==> config.mk <==
export PLATFORM = ihp-sg13g2
export DESIGN_NAME = spgd_adc_accum
export DESIGN_NICKNAME = d
export VERILOG_FILES = /design/src/rtl/spgd_pkg.sv /design/src/rtl/spgd_cycle_counter.sv /design/src/rtl/spgd_adc_accum.sv
export SDC_FILE = /design/constraint.sdc
export NUM_CORES = 1
export LEC_CHECK = 0
export BUFFER_PORTS_ARGS = -buffer_cell sg13g2_buf_2
export CAP_MARGIN = 20
export CORE_MARGIN = 20
export CORE_UTILIZATION = 40
export CTS_CLUSTER_DIAMETER = 30
export CTS_CLUSTER_SIZE = 5
export DETAILED_ROUTE_END_ITERATION = 8
export GPL_ROUTABILITY_DRIVEN = 1
export PLACE_DENSITY = 0.64
export SYNTH_ARGS = -nofsm -noshare
export SYNTH_HDL_FRONTEND = slang
export SYNTH_SLANG_ARGS = --single-unit
==> constraint.sdc <==
create_clock -name ADC_CLK -period 4.6 [get_ports ADC_CLK]
set_input_delay 0.23 -clock ADC_CLK [delete_from_list [all_inputs] [get_ports ADC_CLK]]
set_output_delay 0.23 -clock ADC_CLK [all_outputs]
set_load 0.01 [all_outputs]
==> src/rtl/spgd_pkg.sv <==
// Shared definitions for the SPGD acquisition path: state encoding, default
// widths and the accumulation-exponent clamp.
package spgd_pkg;

   localparam int ADC_WIDTH = 14;
   localparam int MAX_LOG2  = 10;

   typedef enum logic [1:0] {
      ST_IDLE   = 2'b00,
      ST_SETTLE = 2'b01,
      ST_ACCUM  = 2'b10,
      ST_DONE   = 2'b11
   } acc_state_t;

   function automatic logic [3:0] clamp_log2(input logic [3:0] k, input logic [3:0] k_max);
      logic [3:0] r;
      if (k > k_max) begin
         r = k_max;
      end else begin
         r = k;
      end
      return r;
   endfunction

endpackage

==> src/rtl/spgd_cycle_counter.sv <==
// Loadable up-counter with synchronous clear and a terminal-match flag,
// shared by the settle and accumulate phases.
module spgd_cycle_counter #(
   parameter int CNT_W = 10
) (
   input  logic             clk,
   input  logic             rst,
   input  logic             load,
   input  logic [CNT_W-1:0] load_val,
   input  logic             clr,
   input  logic             inc,
   input  logic [CNT_W-1:0] cmp_val,
   output logic             match
);

   logic [CNT_W-1:0] count_r;

   // count register: clear beats load beats increment
   always_ff @(posedge clk or posedge rst) begin
      if (rst) begin
         count_r <= {CNT_W{1'b0}};
      end else if (clr) begin
         count_r <= {CNT_W{1'b0}};
      end else if (load) begin
         count_r <= load_val;
      end else if (inc) begin
         count_r <= count_r + CNT_W'(1);
      end else begin
         count_r <= count_r;
      end
   end

   assign match = (count_r == cmp_val);

endmodule

==> src/rtl/spgd_adc_accum.sv <==
// ADC-side acquisition responder: discards S settling samples, sums 2^k signed
// samples, then holds the sum/average with ADC_DONE until ADC_EN drops.
module spgd_adc_accum #(
   parameter int ADC_WIDTH    = spgd_pkg::ADC_WIDTH,
   parameter int MAX_LOG2     = spgd_pkg::MAX_LOG2,
   parameter int SETTLE_WIDTH = 8,
   parameter int ACC_WIDTH    = ADC_WIDTH + MAX_LOG2
) (
   input  logic                        ADC_CLK,
   input  logic                        RST,
   input  logic                        ADC_EN,
   input  logic signed [ADC_WIDTH-1:0] ADC_DATA,
   input  logic [3:0]                  NUM_LOG2,
   input  logic [SETTLE_WIDTH-1:0]     SETTLE_CYCLES,
   output logic                        ADC_DONE,
   output logic signed [ACC_WIDTH-1:0] ADC_SUM,
   output logic signed [ADC_WIDTH-1:0] ADC_AVG,
   output logic                        BUSY,
   output logic [1:0]                  ACC_STATE
);

   import spgd_pkg::*;

   localparam int CNT_W = (SETTLE_WIDTH > MAX_LOG2) ? SETTLE_WIDTH : MAX_LOG2;

   acc_state_t                  state_r;
   acc_state_t                  state_nxt_s;
   logic [3:0]                  k_r;
   logic [SETTLE_WIDTH-1:0]     s_r;
   logic signed [ACC_WIDTH-1:0] acc_r;
   logic signed [ACC_WIDTH-1:0] sum_r;
   logic signed [ADC_WIDTH-1:0] avg_r;

   logic signed [ACC_WIDTH-1:0] data_ext_s;
   logic signed [ACC_WIDTH-1:0] sum_nxt_s;
   logic [CNT_W-1:0]            n_last_s;
   logic [CNT_W-1:0]            s_last_s;
   logic [CNT_W-1:0]            cnt_cmp_s;
   logic                        cnt_load_s;
   logic                        cnt_clr_s;
   logic                        cnt_inc_s;
   logic                        cnt_match_s;

   assign data_ext_s = {{(ACC_WIDTH-ADC_WIDTH){ADC_DATA[ADC_WIDTH-1]}}, ADC_DATA};
   assign sum_nxt_s  = acc_r + data_ext_s;
   // N-1 as a low-bit mask; wraps correctly when k equals the counter width
   assign n_last_s   = ~({CNT_W{1'b1}} << k_r);
   assign s_last_s   = CNT_W'(s_r) - CNT_W'(1);
   assign cnt_cmp_s  = (state_r == ST_SETTLE) ? s_last_s : n_last_s;

   spgd_cycle_counter #(.CNT_W(CNT_W)) u_cnt (
      .clk      (ADC_CLK),
      .rst      (RST),
      .load     (cnt_load_s),
      .load_val ({CNT_W{1'b0}}),
      .clr      (cnt_clr_s),
      .inc      (cnt_inc_s),
      .cmp_val  (cnt_cmp_s),
      .match    (cnt_match_s)
   );

   // next-state and counter control
   always_comb begin
      state_nxt_s = state_r;
      cnt_load_s  = 1'b0;
      cnt_clr_s   = 1'b0;
      cnt_inc_s   = 1'b0;
      case (state_r)
         ST_IDLE: begin
            if (ADC_EN) begin
               cnt_load_s  = 1'b1;
               state_nxt_s = (SETTLE_CYCLES != {SETTLE_WIDTH{1'b0}}) ? ST_SETTLE : ST_ACCUM;
            end else begin
               state_nxt_s = ST_IDLE;
            end
         end
         ST_SETTLE: begin
            if (!ADC_EN) begin
               state_nxt_s = ST_IDLE;
            end else if (cnt_match_s) begin
               cnt_clr_s   = 1'b1;
               state_nxt_s = ST_ACCUM;
            end else begin
               cnt_inc_s   = 1'b1;
            end
         end
         ST_ACCUM: begin
            if (!ADC_EN) begin
               state_nxt_s = ST_IDLE;
            end else if (cnt_match_s) begin
               state_nxt_s = ST_DONE;
            end else begin
               cnt_inc_s   = 1'b1;
            end
         end
         ST_DONE: begin
            if (!ADC_EN) begin
               state_nxt_s = ST_IDLE;
            end else begin
               state_nxt_s = ST_DONE;
            end
         end
         default: begin
            state_nxt_s = ST_IDLE;
         end
      endcase
   end

   // state, latched configuration, accumulator and result registers
   always_ff @(posedge ADC_CLK or posedge RST) begin
      if (RST) begin
         state_r <= ST_IDLE;
         k_r     <= 4'd0;
         s_r     <= {SETTLE_WIDTH{1'b0}};
         acc_r   <= {ACC_WIDTH{1'b0}};
         sum_r   <= {ACC_WIDTH{1'b0}};
         avg_r   <= {ADC_WIDTH{1'b0}};
      end else begin
         state_r <= state_nxt_s;
         if ((state_r == ST_IDLE) && ADC_EN) begin
            k_r   <= clamp_log2(NUM_LOG2, 4'(MAX_LOG2));
            s_r   <= SETTLE_CYCLES;
            acc_r <= {ACC_WIDTH{1'b0}};
         end else if ((state_r == ST_ACCUM) && ADC_EN) begin
            acc_r <= sum_nxt_s;
            if (cnt_match_s) begin
               sum_r <= sum_nxt_s;
               avg_r <= ADC_WIDTH'(sum_nxt_s >>> k_r);
            end
         end
      end
   end

   assign ADC_DONE  = (state_r == ST_DONE);
   assign BUSY      = (state_r == ST_SETTLE) || (state_r == ST_ACCUM);
   assign ACC_STATE = state_r;
   assign ADC_SUM   = sum_r;
   assign ADC_AVG   = avg_r;

endmodule

== Word level (Yosys, flattened, before mapping) ==
Index checks and enable logic that the tools add are counted.
Word-level totals
  bits of input ports: 29
  memories kept: 0
  bits in read-only memories: 0
  register bits after elaboration: 86
  RAM bits: 0
  output and inout bits: 42
  bits in latches: 0
  word-level logic and storage cells: 54
Cells by class
  reductions and logical operators: 10
  divide/modulo/power cells: 0
  bitwise operators: 2
  multipliers: 0
  multiplexer cells: 23
  shifts and indexed selects: 2
  order comparisons: 1
  add/sub/neg operators: 3
  equality and inequality tests: 6
Operator list (number)
  $mux 24: 2
  $mux 10: 4
  $add 24x14->24: 1
  $sshr 24x4->14: 1
  $mux 2: 7
  $add 10x1->10 const B: 1
  $eq 10x10->1: 1
  $not 10->10: 1
  $shl 10x4->10 const A: 1
  $sub 8x1->9 const B: 1
  $mux 1: 8
  $pmux 2 s4: 1
  $reduce_bool 8->1: 1
  $ne 3x3->1 const B: 2
  $eq 2x2->1 const B: 2
  $gt 4x4->1 const B: 1
  $mux 4: 1
  $reduce_and 3->1: 1
  $reduce_bool 3->1: 1
  $eq 2x1->1 const B: 1
  $logic_and 1x1->1: 2
  $logic_not 2->1: 1
  $reduce_and 2->1: 1
  $reduce_bool 2->1: 1
  3 further kinds: 3

== Longest topological paths before layout ==
Gate-level depths: netlist (run 1).
  depth in word-level cells: 10
  mapped depth: 17

== Hierarchy ==
From an unflattened synthesis (run 1), not the netlist that was laid out.
Second synthesis, totals
  cells, all modules: 867
  area, all modules: 12260.7 µm²
By module, submodules not included
  spgd_adc_accum: cells an instance 785, instances 1, area an instance 11008.8 µm², seq. area each 3723.1 µm²
  spgd_cycle_counter: cells an instance 82, instances 1, area an instance 1251.9 µm², seq. area each 489.9 µm²

== Worst setup path before layout (run 1) ==
No wires, ideal clock.
  path type: input -> register
  from: input port ADC_DATA[7]
  to: register avg_r[3], in the netlist ADC_AVG[3]
  stages on the path: 15
  setup slack: 2.545 ns
  library setup time: 0.126 ns
  arrival: 1.928 ns
  path buffers: 4
  data required time: 4.474 ns
  path through: buf_4 xor2_1 and3_1 buf_8 a21o_2 nand4_1 buf_4 a21o_1 buf_2 mux2_1 xnor2_1 mux4_1 mux2_1 a21oi_1 a21oi_1
Between the ends
  word-level cells in the longest chain between the ends: 2
RTL lines
  from (decl): line spgd_adc_accum.sv:12  | input logic signed [ADC_WIDTH-1:0] ADC_DATA,
  $add 24x14->24: line spgd_adc_accum.sv:45  | assign sum_nxt_s = acc_r + data_ext_s;
  $sshr 24x4->14: line spgd_adc_accum.sv:128  | avg_r <= ADC_WIDTH'(sum_nxt_s >>> k_r);
  to (signal assigned): line spgd_adc_accum.sv:117  | avg_r <= {ADC_WIDTH{1'b0}};
  to (signal assigned): line spgd_adc_accum.sv:128
  to (decl): line spgd_adc_accum.sv:32  | logic signed [ADC_WIDTH-1:0] avg_r;
No other way between the ends.
A chain may end at the register's enable or synchronous reset.

== Final worst setup path (run 1) ==
  from: register s_r[0]
  to: register sum_r[11], in the netlist ADC_SUM[11]
Between the ends
  word-level cells in the longest chain between the ends: 4
RTL lines
  from (decl): line spgd_adc_accum.sv:29  | logic [SETTLE_WIDTH-1:0] s_r;
  from (signal assigned): line spgd_adc_accum.sv:114  | s_r <= {SETTLE_WIDTH{1'b0}};
  $sub 8x1->9: line spgd_adc_accum.sv:48  | assign s_last_s = CNT_W'(s_r) - CNT_W'(1);
  $mux 10: line spgd_adc_accum.sv:49  | assign cnt_cmp_s = (state_r == ST_SETTLE) ? s_last_s : n_last_s;
  $eq 10x10->1: line spgd_cycle_counter.sv:33  | assign match = (count_r == cmp_val);
  $reduce_and 3->1 (no source line)
  to (signal assigned): line spgd_adc_accum.sv:116  | sum_r <= {ACC_WIDTH{1'b0}};
  to (signal assigned): line spgd_adc_accum.sv:127  | sum_r <= sum_nxt_s;
  to (decl): line spgd_adc_accum.sv:31  | logic signed [ACC_WIDTH-1:0] sum_r;
No other way between the ends.

==> impl_summary.log, run 1 <==
INFO  metric status = finished, violations left
INFO  metric violations_in_the_final_reports = fanout limit
INFO  metric cts.clk_slew.worst_paths = roughly 0.03 ns
INFO  metric yosysUniqueCellTypes = 39
INFO  metric arrival = between 3 and 4 ns
INFO  metric final.hold.worst_slack = ~0.1 ns
INFO  metric detail-route-antenna-nets = 0
INFO  metric wl_metal4 = between 700 and 800 um
INFO  metric dp_hpwl = 22,700 um
INFO  metric syn-num-nets = roughly 910
INFO  metric synth_area_leaders = sg13g2_dfrbpq_1, sg13g2_mux2_1, sg13g2_xnor2_1
INFO  metric ctsRootBufferMaster = sg13g2_buf_8
INFO  metric gpl.final_weighted_congestion = 0.483
INFO  metric tap-cell-count = 0
INFO  metric irDropWorstVdd = 2770 uV
INFO  metric hold_path_stages = 3
INFO  metric post-synth-top-count-cell = sg13g2_dfrbpq_1
INFO  metric drtPass1Iterations = 5
INFO  metric fanout_violations = 1
INFO  metric ios = just over 70
INFO  metric start_kind = register
INFO  metric syn-instance-count = 882
INFO  metric first_global_vias = 6,638
INFO  metric clk-insertion-delay-late = 0.31 ns
INFO  metric detail_route.iter0.violations = 443
INFO  metric finalHoldViolations = 0
INFO  metric globalRouteOverflowTotal = 0
INFO  metric metal3_length = about 14,000 um
INFO  metric rsz0062_at_grt = false
INFO  metric drv.max_cap_violation_count = 0
INFO  metric via_count = 6,561
INFO  metric ff_to_ff_end = ADC_SUM[11]$_DFFE_PP0P_
INFO  metric area_growth = 8.65%
INFO  metric drc_errors = 0
INFO  metric detail_route.vias_per_cell = 6.83
INFO  metric ctsHtreeMaxLevel = 4
INFO  metric p_total = 0.00275 W
INFO  metric synthSimpleGateAreaFrac = 24.0%
INFO  metric cp_top_family = simple AND/OR/NAND/NOR gates
INFO  metric fmax = 0.349 GHz
INFO  metric initial_utilization = between 40% and 50%
INFO  metric top_area_cell_type_share_of_the_netlist_area = 33.1%
INFO  metric critPathRequiredTime = 4.78 ns
INFO  metric cts_buffers = 17
INFO  metric routed_length_on_metal2 = 13,700 um
INFO  metric synth.yosys.warnings = 1
INFO  metric post-cts-setup-buffers = 0
INFO  metric n_antenna_cell = 0
INFO  metric xor_and_xnor_area_share_after_synthesis = 7.18%
INFO  metric synth-compound-area-share = 15.5%
INFO  metric fin_worst_skew = between 0.009 and 0.01 ns
INFO  metric fp.coreArea = 31,000 um2
INFO  metric r2r_startpoint = s_r[0]$_DFFE_PP0P_
INFO  metric detail_route.wirelength = around 28,000 um
INFO  metric routed_length_per_instance = between 20 and 30 um
INFO  metric hold_start = NUM_LOG2[0]
INFO  metric finished_cell_area = 13,800 um2
INFO  metric path_buf_inv = 2
INFO  metric cp_slowest_stage_delay = 0.46 ns
INFO  metric synth.area.mux_share = 11.9%
INFO  metric synth_area_per_cell = 14.4 um2
INFO  metric place_inst = 934
INFO  metric setup_tns = 0 ns
INFO  metric cts_num_sinks = 86
INFO  metric clock_tree.buffer_depth = 2
INFO  metric place_area = 13,000 um2
INFO  metric fp.dieArea = 47,700 um2
INFO  metric drive_above_1_share = 10.4%
INFO  metric instances_no_fill = 961
INFO  metric critical_path_peak_fanout = 8
INFO  metric num_rows = 46
INFO  metric final-max-slew-violation-count = 0
INFO  metric final_period_minus_worst_setup_slack = 2.86 ns
INFO  metric crit_path_top_delay_cell = sg13g2_nor2_1
INFO  metric path_cells = or4_1, nor4_1, a22oi_1, nand3b_1, o21ai_1, nand4_1, nor2_1, buf_1, buf_1, mux2_1
INFO  metric worst_hold_path_type = in2reg
INFO  metric synth_comb_area_leader = simple AND/OR/NAND/NOR gates
INFO  metric synth.ff_latch_count = 86
INFO  metric antenna_violations_before_repair = 0
INFO  metric p_leak = roughly 1100 nW
INFO  metric layout_net_count = 982
INFO  metric largest_net_degree_at_the_start_of_global_routing = 17
INFO  metric ys.flop_type = sg13g2_dfrbpq_1
INFO  metric die_width = 218 um
INFO  metric worst_setup_path_end_kind = register
INFO  metric synth_top_cells_by_count = sg13g2_dfrbpq_1, sg13g2_nor2_1, sg13g2_nand2_1
INFO  metric timing.reg2reg.setup_slack = 1.74 ns
INFO  metric yosys.area.top_type = sg13g2_dfrbpq_1
INFO  metric tritoncts_clock_tree = built
INFO  metric io_buffer_count = 70
INFO  metric post_cts.resized_instances = 0
INFO  metric report.final.setup_viol = 0
INFO  metric syn_area = 12,700 um2
INFO  metric max_slew_margin = 76.1%
INFO  metric worst-slew-pin-transition = between 0.5 and 0.6 ns
INFO  metric r2r_cells = 10
INFO  metric global_route.usage.total = 7.89%
INFO  metric critical-path-top-cell-by-count = sg13g2_buf_1
INFO  metric timing.hold.worst_endpoint = k_r[0]$_DFFE_PP0P_
INFO  metric cts_hold_buffers = 0
INFO  metric final.period_utilization = 62.2%
INFO  metric grt_pass1_wl = 43,900 um
INFO  metric critPathKind = reg2reg
INFO  metric fp.dieH = 218 um
INFO  metric yosysSeqAreaShare = approximately a third
INFO  metric cellPowerDensity = 199 nW/um2
placed cells by master (no fill, tap or decap), types with 2 or more instances in the layout:
master,n
sg13g2_and2_1,23
sg13g2_nor2b_1,11
sg13g2_nand3_1,28
sg13g2_mux2_1,59
sg13g2_buf_1,70
sg13g2_nand2b_1,18
sg13g2_nand3b_1,7
sg13g2_nor2_1,81
sg13g2_a21oi_1,44
sg13g2_a221oi_1,20
sg13g2_nand4_1,17
sg13g2_o21ai_1,69
sg13g2_a21oi_2,5
sg13g2_and4_1,2
sg13g2_dfrbpq_1,86
sg13g2_and3_1,9
sg13g2_nand2_1,78
sg13g2_a22oi_1,33
sg13g2_or4_1,3
sg13g2_nor3_1,26
sg13g2_buf_2,70
sg13g2_a21o_1,17
sg13g2_or2_1,13
sg13g2_inv_1,49
sg13g2_nor4_2,2
sg13g2_buf_16,16
sg13g2_mux4_1,11
sg13g2_or3_1,8
sg13g2_nor4_1,16
sg13g2_xor2_1,19
sg13g2_xnor2_1,44
cells by family (layout without fill, tap and decap cells):
family,count (synthesis),in the layout
AOI/OAI and AO/OA,189,189
xor gates and xnor gates,63,63
buffers and inverters,128,207
DFF,86,86
muxes,71,71
and+or+nand+nor,345,345
worst max-delay path by stage:
stage                                         from                       to  slack (ns)  cells after the start
after detailed placement        s_r[0]$_DFFE_PP0P_   ADC_SUM[9]$_DFFE_PP0P_        1.78                     10
after global routing      ACC_STATE[1]$_DFFE_PP0P_  ADC_SUM[11]$_DFFE_PP0P_        1.49                     11
after floorplan                        ADC_DATA[7]   ADC_AVG[3]$_DFFE_PP0P_        2.55                     15
after CTS                       s_r[0]$_DFFE_PP0P_  ADC_SUM[11]$_DFFE_PP0P_        1.76                     10
final                           s_r[0]$_DFFE_PP0P_  ADC_SUM[11]$_DFFE_PP0P_        1.74                     10
after global placement          s_r[0]$_DFFE_PP0P_   ADC_SUM[9]$_DFFE_PP0P_        1.87                      9
tightest hold or removal path: stages:
cell            delay (ns)
sg13g2_buf_2          0.06
sg13g2_nand2_1        0.04
sg13g2_o21ai_1        0.05
report_power, final:
group	switching, W	total (W)	internal, W
sequential	0.0000554	0.00116	0.00110
clock	0.000253	0.000781	0.000527
combinational	0.000472	0.000813	0.000340
layout make-up:
class | count | area, um2
clock buffers | 17 | 749
fillers | 1911 | 17100
clock inverters | 10 | 54.4
inverters | 40 | 220
repair buffers | 140 | 1140
flip-flops and latches | 86 | 4210
multi-input cells | 668 | 7460
stage by stage:
step                setup slack (ns)  util (%)
global route                    1.49      44.7
floorplan                       2.55         -
CTS                             1.76      44.7
global placement                1.87      42.1
finish                          1.74      44.7
detailed placement              1.78      42.1
per-layer routing:
layer | vias up | track usage (%) | part of all wire, %
Metal1 | 3305 | - | -
Metal2 | 3114 | 18.1 | 49
Metal5 | - | 0 | 0.046
Metal4 | 2 | 0.0277 | 2.6
Metal3 | 140 | 13.8 | 49
sequential cells by signal (all words and copies together), names as in the netlist:
signal	count
ACC_STATE	2
ADC_AVG	14
ADC_SUM	24
acc_r	24
k_r	4
s_r	8
u_cnt.count_r	10
(Power assumes the default switching activity.)
==> run 2: changes to the inputs <==
==> constraint.sdc (replaced) <==
create_clock -name ADC_CLK -period 2.7 [get_ports ADC_CLK]
set_input_delay 0.135 -clock ADC_CLK [delete_from_list [all_inputs] [get_ports ADC_CLK]]
set_output_delay 0.135 -clock ADC_CLK [all_outputs]
set_load 0.01 [all_outputs]
==> run 2 against run 1 <==
Effect of this change:
- the run still ends with fanout limit unresolved
- sequential share of layout area shrank 0.32 points
- first-iteration DRC count up 4.1%
- combinational power increased by 72%
- core utilization grew 0.48 points
- critical path type unchanged
- critical path depth grew 1
- worst hold slack lost 0.070 ns
- non-clock buffer count increased by 13
- final cell count grew 1.4%
- flip-flop and latch count unchanged
- clock power grew 70%
- global-route usage up 0.28 points
==> impl_summary.log, run 2 (synthesized netlist as in run 1, its figures left out) <==
INFO  metric status = finished, violations left (unchanged)
INFO  metric violations_in_the_final_reports = fanout limit (unchanged)
INFO  metric worst_setup_path_end = ADC_AVG[10]$_DFFE_PP0P_ (was ADC_SUM[11]$_DFFE_PP0P_)
INFO  metric drv.max_cap_violation_count = 0 (unchanged)
INFO  metric critPathRequiredTime = 2.88 ns (was 4.78 ns)
INFO  metric io_buffer_count = 70 (unchanged)
INFO  metric ctsHtreeMaxLevel = 4 (unchanged)
INFO  metric most_frequent_standard_cell_in_the_layout_excluding_fill_and_tap_cells = sg13g2_dfrbpq_1 (unchanged)
INFO  metric fp.dieArea = 47,700 um2 (unchanged)
INFO  metric cellPowerDensity = 336 nW/um2 (was 199 nW/um2)
INFO  metric startpoint = acc_r[8]$_DFFE_PP0P_ (was s_r[0]$_DFFE_PP0P_)
INFO  metric arrival = 2.62 ns (was 3.04 ns)
INFO  metric cellInternalPower = 0.00337 W (was 0.00197 W)
INFO  metric cp_slowest_stage_delay = 0.29 ns (was 0.46 ns)
INFO  metric cts_num_sinks = 86 (unchanged)
INFO  metric worst_hold_path_type = in2reg (unchanged)
INFO  metric tritoncts_clock_tree = built (unchanged)
INFO  metric fp.coreArea = 31,000 um2 (unchanged)
INFO  metric drive_above_1_share = 11.2% (was 10.4%)
INFO  metric routed_length_on_metal2 = 14,000 um (was 13,700 um)
INFO  metric fp.dieH = 218 um (unchanged)
INFO  metric fanout_violations = 1 (unchanged)
INFO  metric irDropWorstVdd = 3850 uV (was 2770 uV)
INFO  metric metal3_length = 13,900 um (was 13,700 um)
INFO  metric gpl.final_weighted_congestion = 0.497 (was 0.483)
INFO  metric critical_path_peak_fanout = 8 (unchanged)
INFO  metric crit_path_top_delay_cell = sg13g2_and3_1 (was sg13g2_nor2_1)
INFO  metric worst_setup_path_end_kind = register (unchanged)
INFO  metric power.clock.fraction = 28.2% (was 28.4%)
INFO  metric max_slew_margin = 84.6% (was 76.1%)
INFO  metric final.period_utilization = 90.1% (was 62.2%)
INFO  metric clock_tree.buffer_depth = 2 (unchanged)
INFO  metric num_rows = 46 (unchanged)
INFO  metric die_width = 218 um (unchanged)
INFO  metric first_global_vias = 6,828 (was 6,638)
INFO  metric fmax = 0.411 GHz (was 0.349 GHz)
INFO  metric cts.clk_slew.worst_paths = 0.03 ns (about the same)
INFO  metric place_area = 13,100 um2 (was 13,000 um2)
INFO  metric switching_share = 28.4% (about the same)
INFO  metric final-max-slew-violation-count = 0 (unchanged)
INFO  metric seqPwrFrac = 42.0% (about the same)
INFO  metric r2r_cells = 11 (was 10)
INFO  metric fin_worst_skew = 0.00704 ns (was 0.00978 ns)
INFO  metric tap-cell-count = 0 (unchanged)
INFO  metric global_route.usage.total = 8.17% (was 7.89%)
INFO  metric comb_power_share = 29.8% (was 29.6%)
INFO  metric report.final.setup_viol = 0 (unchanged)
INFO  metric finalHoldViolations = 0 (unchanged)
INFO  metric layout_net_count = 995 (was 982)
INFO  metric r2r_startpoint = acc_r[8]$_DFFE_PP0P_ (was s_r[0]$_DFFE_PP0P_)
INFO  metric start_kind = register (unchanged)
INFO  metric dp_hpwl = 23,000 um (was 22,700 um)
INFO  metric detail-route-antenna-nets = 0 (unchanged)
INFO  metric wl_metal4 = 995 um (was 743 um)
INFO  metric detail_route.wirelength = 28,900 um (was 28,200 um)
INFO  metric initial_utilization = 41.1% (unchanged)
INFO  metric cts_buffers = 17 (unchanged)
INFO  metric hold_start = ADC_EN (was NUM_LOG2[0])
INFO  metric grt_pass1_wl = 45,100 um (was 43,900 um)
INFO  metric n_antenna_cell = 0 (unchanged)
INFO  metric rsz0062_at_grt = false (unchanged)
INFO  metric via_count = 6,570 (was 6,561)
INFO  metric switchingPower = 0.00134 W (was 0.000781 W)
INFO  metric critical-path-top-cell-by-count = sg13g2_a22oi_1 (was sg13g2_buf_1)
INFO  metric ios = 71 (unchanged)
INFO  metric drtPass1Iterations = 5 (unchanged)
INFO  metric detail_route.iter0.violations = 461 (was 443)
INFO  metric finished_cell_area = 14,000 um2 (was 13,800 um2)
INFO  metric antenna_violations_before_repair = 0 (unchanged)
INFO  metric ctsRootBufferMaster = sg13g2_buf_8 (unchanged)
INFO  metric routed_length_per_instance = 29.7 um (was 29.3 um)
INFO  metric route.top_layer_used = Metal5 (unchanged)
INFO  metric path_cells = xor2_1, and3_1, nand4_1, and4_2, a22oi_1, a22oi_1, xnor2_1, mux2_1, a22oi_1, mux4_1, a21oi_2 (was or4_1, nor4_1, a22oi_1, nand3b_1, o21ai_1, nand4_1, nor2_1, buf_1, buf_1, mux2_1)
INFO  metric final_period_minus_worst_setup_slack = 2.43 ns (was 2.86 ns)
INFO  metric drc_errors = 0 (unchanged)
INFO  metric critPathKind = reg2reg (unchanged)
INFO  metric clk-insertion-delay-late = 0.31 ns (about the same)
INFO  metric mostFrequentLayoutCells = sg13g2_dfrbpq_1, sg13g2_nor2_1, sg13g2_nand2_1, sg13g2_buf_2, sg13g2_buf_1 (unchanged)
INFO  metric detail_route.vias_per_cell = 6.75 (was 6.83)
INFO  metric ff_to_ff_end = ADC_AVG[10]$_DFFE_PP0P_ (was ADC_SUM[11]$_DFFE_PP0P_)
INFO  metric setup_tns = 0 ns (unchanged)
INFO  metric p_leak = 1130 nW (about the same)
INFO  metric area_growth = 9.81% (was 8.65%)
INFO  metric timing.reg2reg.setup_slack = 0.27 ns (was 1.74 ns)
INFO  metric worst-slew-pin-transition = 0.387 ns (was 0.599 ns)
INFO  metric globalRouteOverflowTotal = 0 (unchanged)
INFO  metric largest_net_degree_at_the_start_of_global_routing = 17 (unchanged)
[run 2: stage by stage]
step	total power, W	hold WS (ns)	instances	utilization [%]	worst slack, ns
after floorplan	0.00304	0.240	882	-	0.691
after global placement	0.00335	0.272	939	42.3	0.282
after global routing	0.00494	0.00136	974	45.2	0.0457
final	0.00470	0.0291	974	45.2	0.268
after CTS	0.00470	0.000520	969	45.0	0.162
after detailed placement	0.00336	0.282	939	42.3	0.176
[run 2: worst min path at each step]
stage / to / slack [ns] / depth (start not counted)
after floorplan: acc_r[0]$_DFFE_PP0P_ / 0.24 / 2
after global placement: ADC_SUM[20]$_DFFE_PP0P_ / 0.27 / 2
after detailed placement: ADC_SUM[20]$_DFFE_PP0P_ / 0.28 / 2
after CTS: ACC_STATE[1]$_DFFE_PP0P_ / 0.0005 / 3
after global routing: s_r[2]$_DFFE_PP0P_ / 0.001 / 2
final: ACC_STATE[1]$_DFFE_PP0P_ / 0.03 / 3
[run 2: cell type report]
| class | instances | area [um2] |
|---|---|---|
| Clock inverter | 10 | 54.4 |
| Clock buffer | 17 | 749 |
| Multi-Input combinational cell | 668 | 7460 |
| Sequential cell | 86 | 4210 |
| Fill cell | 1906 | 17000 |
| Timing Repair Buffer | 153 | 1290 |
| Inverter | 40 | 220 |
[run 2: layer usage]
layer | vias up | track usage, %
Metal5 | - | 0
Metal4 | 4 | 0.129
Metal3 | 166 | 14.2
Metal2 | 3067 | 18.8
Metal1 | 3333 | -
[run 2: what timing repair did]
item | in CTS | in global routing
setup buffers | 0 | 5
endpoints found under the hold margin | 3 | 0
gates resized for setup | 0 | 0
endpoints found under the setup margin | 0 | 8
hold buffers | 3 | 0
[run 2: worst max-delay path, delay by kind of cell (launching register included)]
kind | cells | cell delay, ns
mux | 2 | 0.36
flops | 1 | 0.21
xor+xnor | 2 | 0.43
compound gates | 4 | 0.56
simple gates | 3 | 0.75
[run 2: power by group through the flow]
stage	Combinational, W	Sequential (W)	Clock [W]
6_report	0.00140	0.00197	0.00133
5_1_grt	0.00154	0.00199	0.00140
4_1_cts	0.00138	0.00197	0.00135
3_5_place_dp	0.00137	0.00199	0
3_3_place_gp	0.00137	0.00199	0
2_1_floorplan	0.00111	0.00193	0
==> run 3: changes to the inputs <==
--- a/config.mk
+++ b/config.mk
@@ -5,7 +5,7 @@
 export SDC_FILE = /design/constraint.sdc
 export NUM_CORES = 1
 export LEC_CHECK = 0
-export BUFFER_PORTS_ARGS = -buffer_cell sg13g2_buf_2
+export BUFFER_PORTS_ARGS = -buffer_cell sg13g2_buf_1
 export CAP_MARGIN = 20
 export CORE_MARGIN = 20
 export CORE_UTILIZATION = 40
@@ -17,3 +17,4 @@
 export SYNTH_ARGS = -nofsm -noshare
 export SYNTH_HDL_FRONTEND = slang
 export SYNTH_SLANG_ARGS = --single-unit
+export TNS_END_PERCENT = 20
==> run 3 against run 2 <==
Effect of this change:
- clock power is essentially flat
- the flow still finishes with violations (fanout limit)
- total power shrank 0.48%
- highest routed layer unchanged
- critical endpoint is now ADC_AVG[11]$_DFFE_PP0P_
- critical path type unchanged
- cell area shrank 0.90%
- wire length shrank 0.63%
- largest power group unchanged
- fmax shrank 3.0%
==> impl_summary.log, run 3 (synthesized netlist as in run 1, its figures left out) <==
INFO  metric first_global_vias = 6,723 (was 6,828)
INFO  metric finalHoldViolations = 0 (unchanged)
INFO  metric fp.dieH = 218 um (unchanged)
INFO  metric cts_num_sinks = 86 (unchanged)
INFO  metric hold_path_stages = 3 (unchanged)
INFO  metric tritoncts_clock_tree = built (unchanged)
INFO  metric final.hold.worst_slack = 0.0379 ns (was 0.0291 ns)
INFO  metric report.final.setup_viol = 0 (unchanged)
INFO  metric drive_above_1_share = 3.78% (was 11.2%)
INFO  metric critical-path-top-cell-by-count = sg13g2_mux2_1 (was sg13g2_a22oi_1)
INFO  metric globalRouteOverflowTotal = 0 (unchanged)
INFO  metric rsz0062_at_grt = false (unchanged)
INFO  metric global_route.usage.total = 8.03% (was 8.17%)
INFO  metric fmax = 0.399 GHz (was 0.411 GHz)
INFO  metric cp_depth = 12 (was 11)
INFO  metric p_leak = 1130 nW (about the same)
INFO  metric critPathRequiredTime = 2.87 ns (was 2.88 ns)
INFO  metric clk-insertion-delay-late = 0.31 ns (about the same)
INFO  metric status = finished, violations left (unchanged)
INFO  metric violations_in_the_final_reports = fanout limit (unchanged)
INFO  metric dp_hpwl = 23,000 um (about the same)
INFO  metric via_count = 6,559 (was 6,570)
INFO  metric path_buf_inv = 1 (was 0)
INFO  metric layout_net_count = 999 (was 995)
INFO  metric fin_worst_skew = 0.0290 ns (was 0.00704 ns)
INFO  metric detail_route.vias_per_cell = 6.71 (was 6.75)
INFO  metric drtPass1Iterations = 4 (was 5)
INFO  metric fp.dieArea = 47,700 um2 (unchanged)
INFO  metric ff_to_ff_end = ADC_AVG[11]$_DFFE_PP0P_ (was ADC_AVG[10]$_DFFE_PP0P_)
INFO  metric max_slew_margin = 84.4% (was 84.6%)
INFO  metric final-max-slew-violation-count = 0 (unchanged)
INFO  metric detail_route.wirelength = 28,700 um (was 28,900 um)
INFO  metric drv.max_cap_violation_count = 0 (unchanged)
INFO  metric mostFrequentLayoutCells = sg13g2_buf_1, sg13g2_dfrbpq_1, sg13g2_nor2_1, sg13g2_nand2_1, sg13g2_o21ai_1 (was sg13g2_dfrbpq_1, sg13g2_nor2_1, sg13g2_nand2_1, sg13g2_buf_2, sg13g2_buf_1)
INFO  metric instances_no_fill = 978 (was 974)
INFO  metric area_growth = 8.83% (was 9.81%)
INFO  metric cts.clk_slew.worst_paths = 0.03 ns (about the same)
INFO  metric detail_route.iter0.violations = 370 (was 461)
INFO  metric detail-route-antenna-nets = 0 (unchanged)
INFO  metric cp_slowest_stage_delay = 0.29 ns (about the same)
INFO  metric grt_pass1_wl = 44,400 um (was 45,100 um)
INFO  metric r2r_startpoint = acc_r[8]$_DFFE_PP0P_ (unchanged)
INFO  metric crit_path_top_delay_cell = sg13g2_and3_1 (unchanged)
INFO  metric n_antenna_cell = 0 (unchanged)
INFO  metric initial_utilization = 41.1% (unchanged)
INFO  metric worst_setup_path_end = ADC_AVG[11]$_DFFE_PP0P_ (was ADC_AVG[10]$_DFFE_PP0P_)
INFO  metric worst_setup_path_end_kind = register (unchanged)
INFO  metric timing.reg2reg.setup_slack = 0.19 ns (was 0.27 ns)
INFO  metric path_cells = xor2_1, and3_1, a21o_2, nand4_1, buf_1, a21o_1, mux2_1, xnor2_1, mux4_1, mux2_1, nor2b_1, nor3_1 (was xor2_1, and3_1, nand4_1, and4_2, a22oi_1, a22oi_1, xnor2_1, mux2_1, a22oi_1, mux4_1, a21oi_2)
INFO  metric ctsRootBufferMaster = sg13g2_buf_8 (unchanged)
INFO  metric final.period_utilization = 92.9% (was 90.1%)
INFO  metric antenna_violations_before_repair = 0 (unchanged)
INFO  metric place_inst = 942 (was 939)
INFO  metric ios = 71 (unchanged)
INFO  metric num_rows = 46 (unchanged)
INFO  metric most_frequent_standard_cell_in_the_layout_excluding_fill_and_tap_cells = sg13g2_buf_1 (was sg13g2_dfrbpq_1)
INFO  metric tap-cell-count = 0 (unchanged)
INFO  metric r2r_cells = 12 (was 11)
INFO  metric largest_net_degree_at_the_start_of_global_routing = 17 (unchanged)
INFO  metric gpl.final_weighted_congestion = 0.495 (was 0.497)
INFO  metric start_kind = register (unchanged)
INFO  metric arrival = 2.67 ns (was 2.62 ns)
INFO  metric ctsHtreeMaxLevel = 4 (unchanged)
INFO  metric io_buffer_count = 70 (unchanged)
INFO  metric die_width = 218 um (unchanged)
INFO  metric worst_hold_path_type = in2reg (unchanged)
INFO  metric critical_path_peak_fanout = 8 (unchanged)
INFO  metric fp.coreArea = 31,000 um2 (unchanged)
INFO  metric place_ws = 0.187 ns (was 0.176 ns)
INFO  metric cellPowerDensity = 338 nW/um2 (was 336 nW/um2)
INFO  metric fanout_violations = 1 (unchanged)
INFO  metric setup_tns = 0 ns (unchanged)
INFO  metric final_period_minus_worst_setup_slack = 2.51 ns (was 2.43 ns)
INFO  metric cp_top_family = multiplexers (was simple AND/OR/NAND/NOR gates)
INFO  metric critPathKind = reg2reg (unchanged)
INFO  metric irDropWorstVdd = 4210 uV (was 3850 uV)
INFO  metric routed_length_per_instance = 29.3 um (was 29.7 um)
INFO  metric drc_errors = 0 (unchanged)
INFO  metric cts_buffers = 17 (unchanged)
INFO  metric startpoint = acc_r[8]$_DFFE_PP0P_ (unchanged)
INFO  metric clock_tree.buffer_depth = 2 (unchanged)
INFO  metric timing.final.ws_setup = 0.192 ns (was 0.268 ns)
INFO  metric worst-slew-pin-transition = 0.391 ns (was 0.387 ns)
run 3: worst min-delay path by stage:
stage / end / slack (ns) / startpoint
final: k_r[1]$_DFFE_PP0P_ / 0.04 / NUM_LOG2[1]
after global routing: acc_r[0]$_DFFE_PP0P_ / 0.02 / ADC_DATA[0]
after CTS: k_r[1]$_DFFE_PP0P_ / 0.009 / NUM_LOG2[1]
after detailed placement: ADC_AVG[3]$_DFFE_PP0P_ / 0.28 / ADC_AVG[3]$_DFFE_PP0P_
after global placement: ADC_SUM[20]$_DFFE_PP0P_ / 0.27 / ADC_SUM[20]$_DFFE_PP0P_
after floorplan: acc_r[0]$_DFFE_PP0P_ / 0.24 / ADC_DATA[0]
run 3: metrics by stage:
stage	power (W)	instance area (um2)	utilization, %
final	0.00468	13900	44.8
after global routing	0.00491	13900	44.8
after CTS	0.00468	13800	44.6
after detailed placement	0.00334	13000	41.9
after global placement	0.00334	13000	41.9
after floorplan	0.00304	12700	-
run 3: per-layer routing:
| metal | routed length [um] | up-vias | GRT usage [%] |
|---|---|---|---|
| Metal5 | 13 | - | 0 |
| Metal2 | 13900 | 3075 | 18.2 |
| Metal4 | 724 | 3 | 0.0923 |
| Metal3 | 14000 | 140 | 14.3 |
| Metal1 | - | 3341 | - |
run 3: worst register-to-register path, delay by kind of cell (launching register included):
| kind | cells | stage delay (ns) |
|---|---|---|
| multiplexers | 3 | 0.59 |
| buffers and inverters | 1 | 0.16 |
| AND/OR/NAND/NOR | 4 | 0.55 |
| flip-flops | 1 | 0.21 |
| XOR/XNOR | 2 | 0.49 |
| AO/OA/AOI/OAI | 2 | 0.36 |
run 3: repair_timing:
action                                 4_1_cts  5_1_grt
setup endpoints to repair                    0       10
setup buffers                                0        8
endpoints found under the hold margin        1        0
resized for setup                            0        0
hold buffers                                 1        0
run 3: final cells by class:
class / count / area (um2)
Sequential cell: 86 / 4210
Multi-Input combinational cell: 668 / 7460
Clock buffer: 17 / 749
Fill cell: 1928 / 17100
Timing Repair Buffer: 157 / 1170
Clock inverter: 10 / 54.4
Inverter: 40 / 220
run 3: power by group:
group	switching (W)	internal, W
Combinational	0.000805	0.000586
Clock	0.000420	0.000898
Sequential	0.0000966	0.00187
Total	0.00132	0.00336
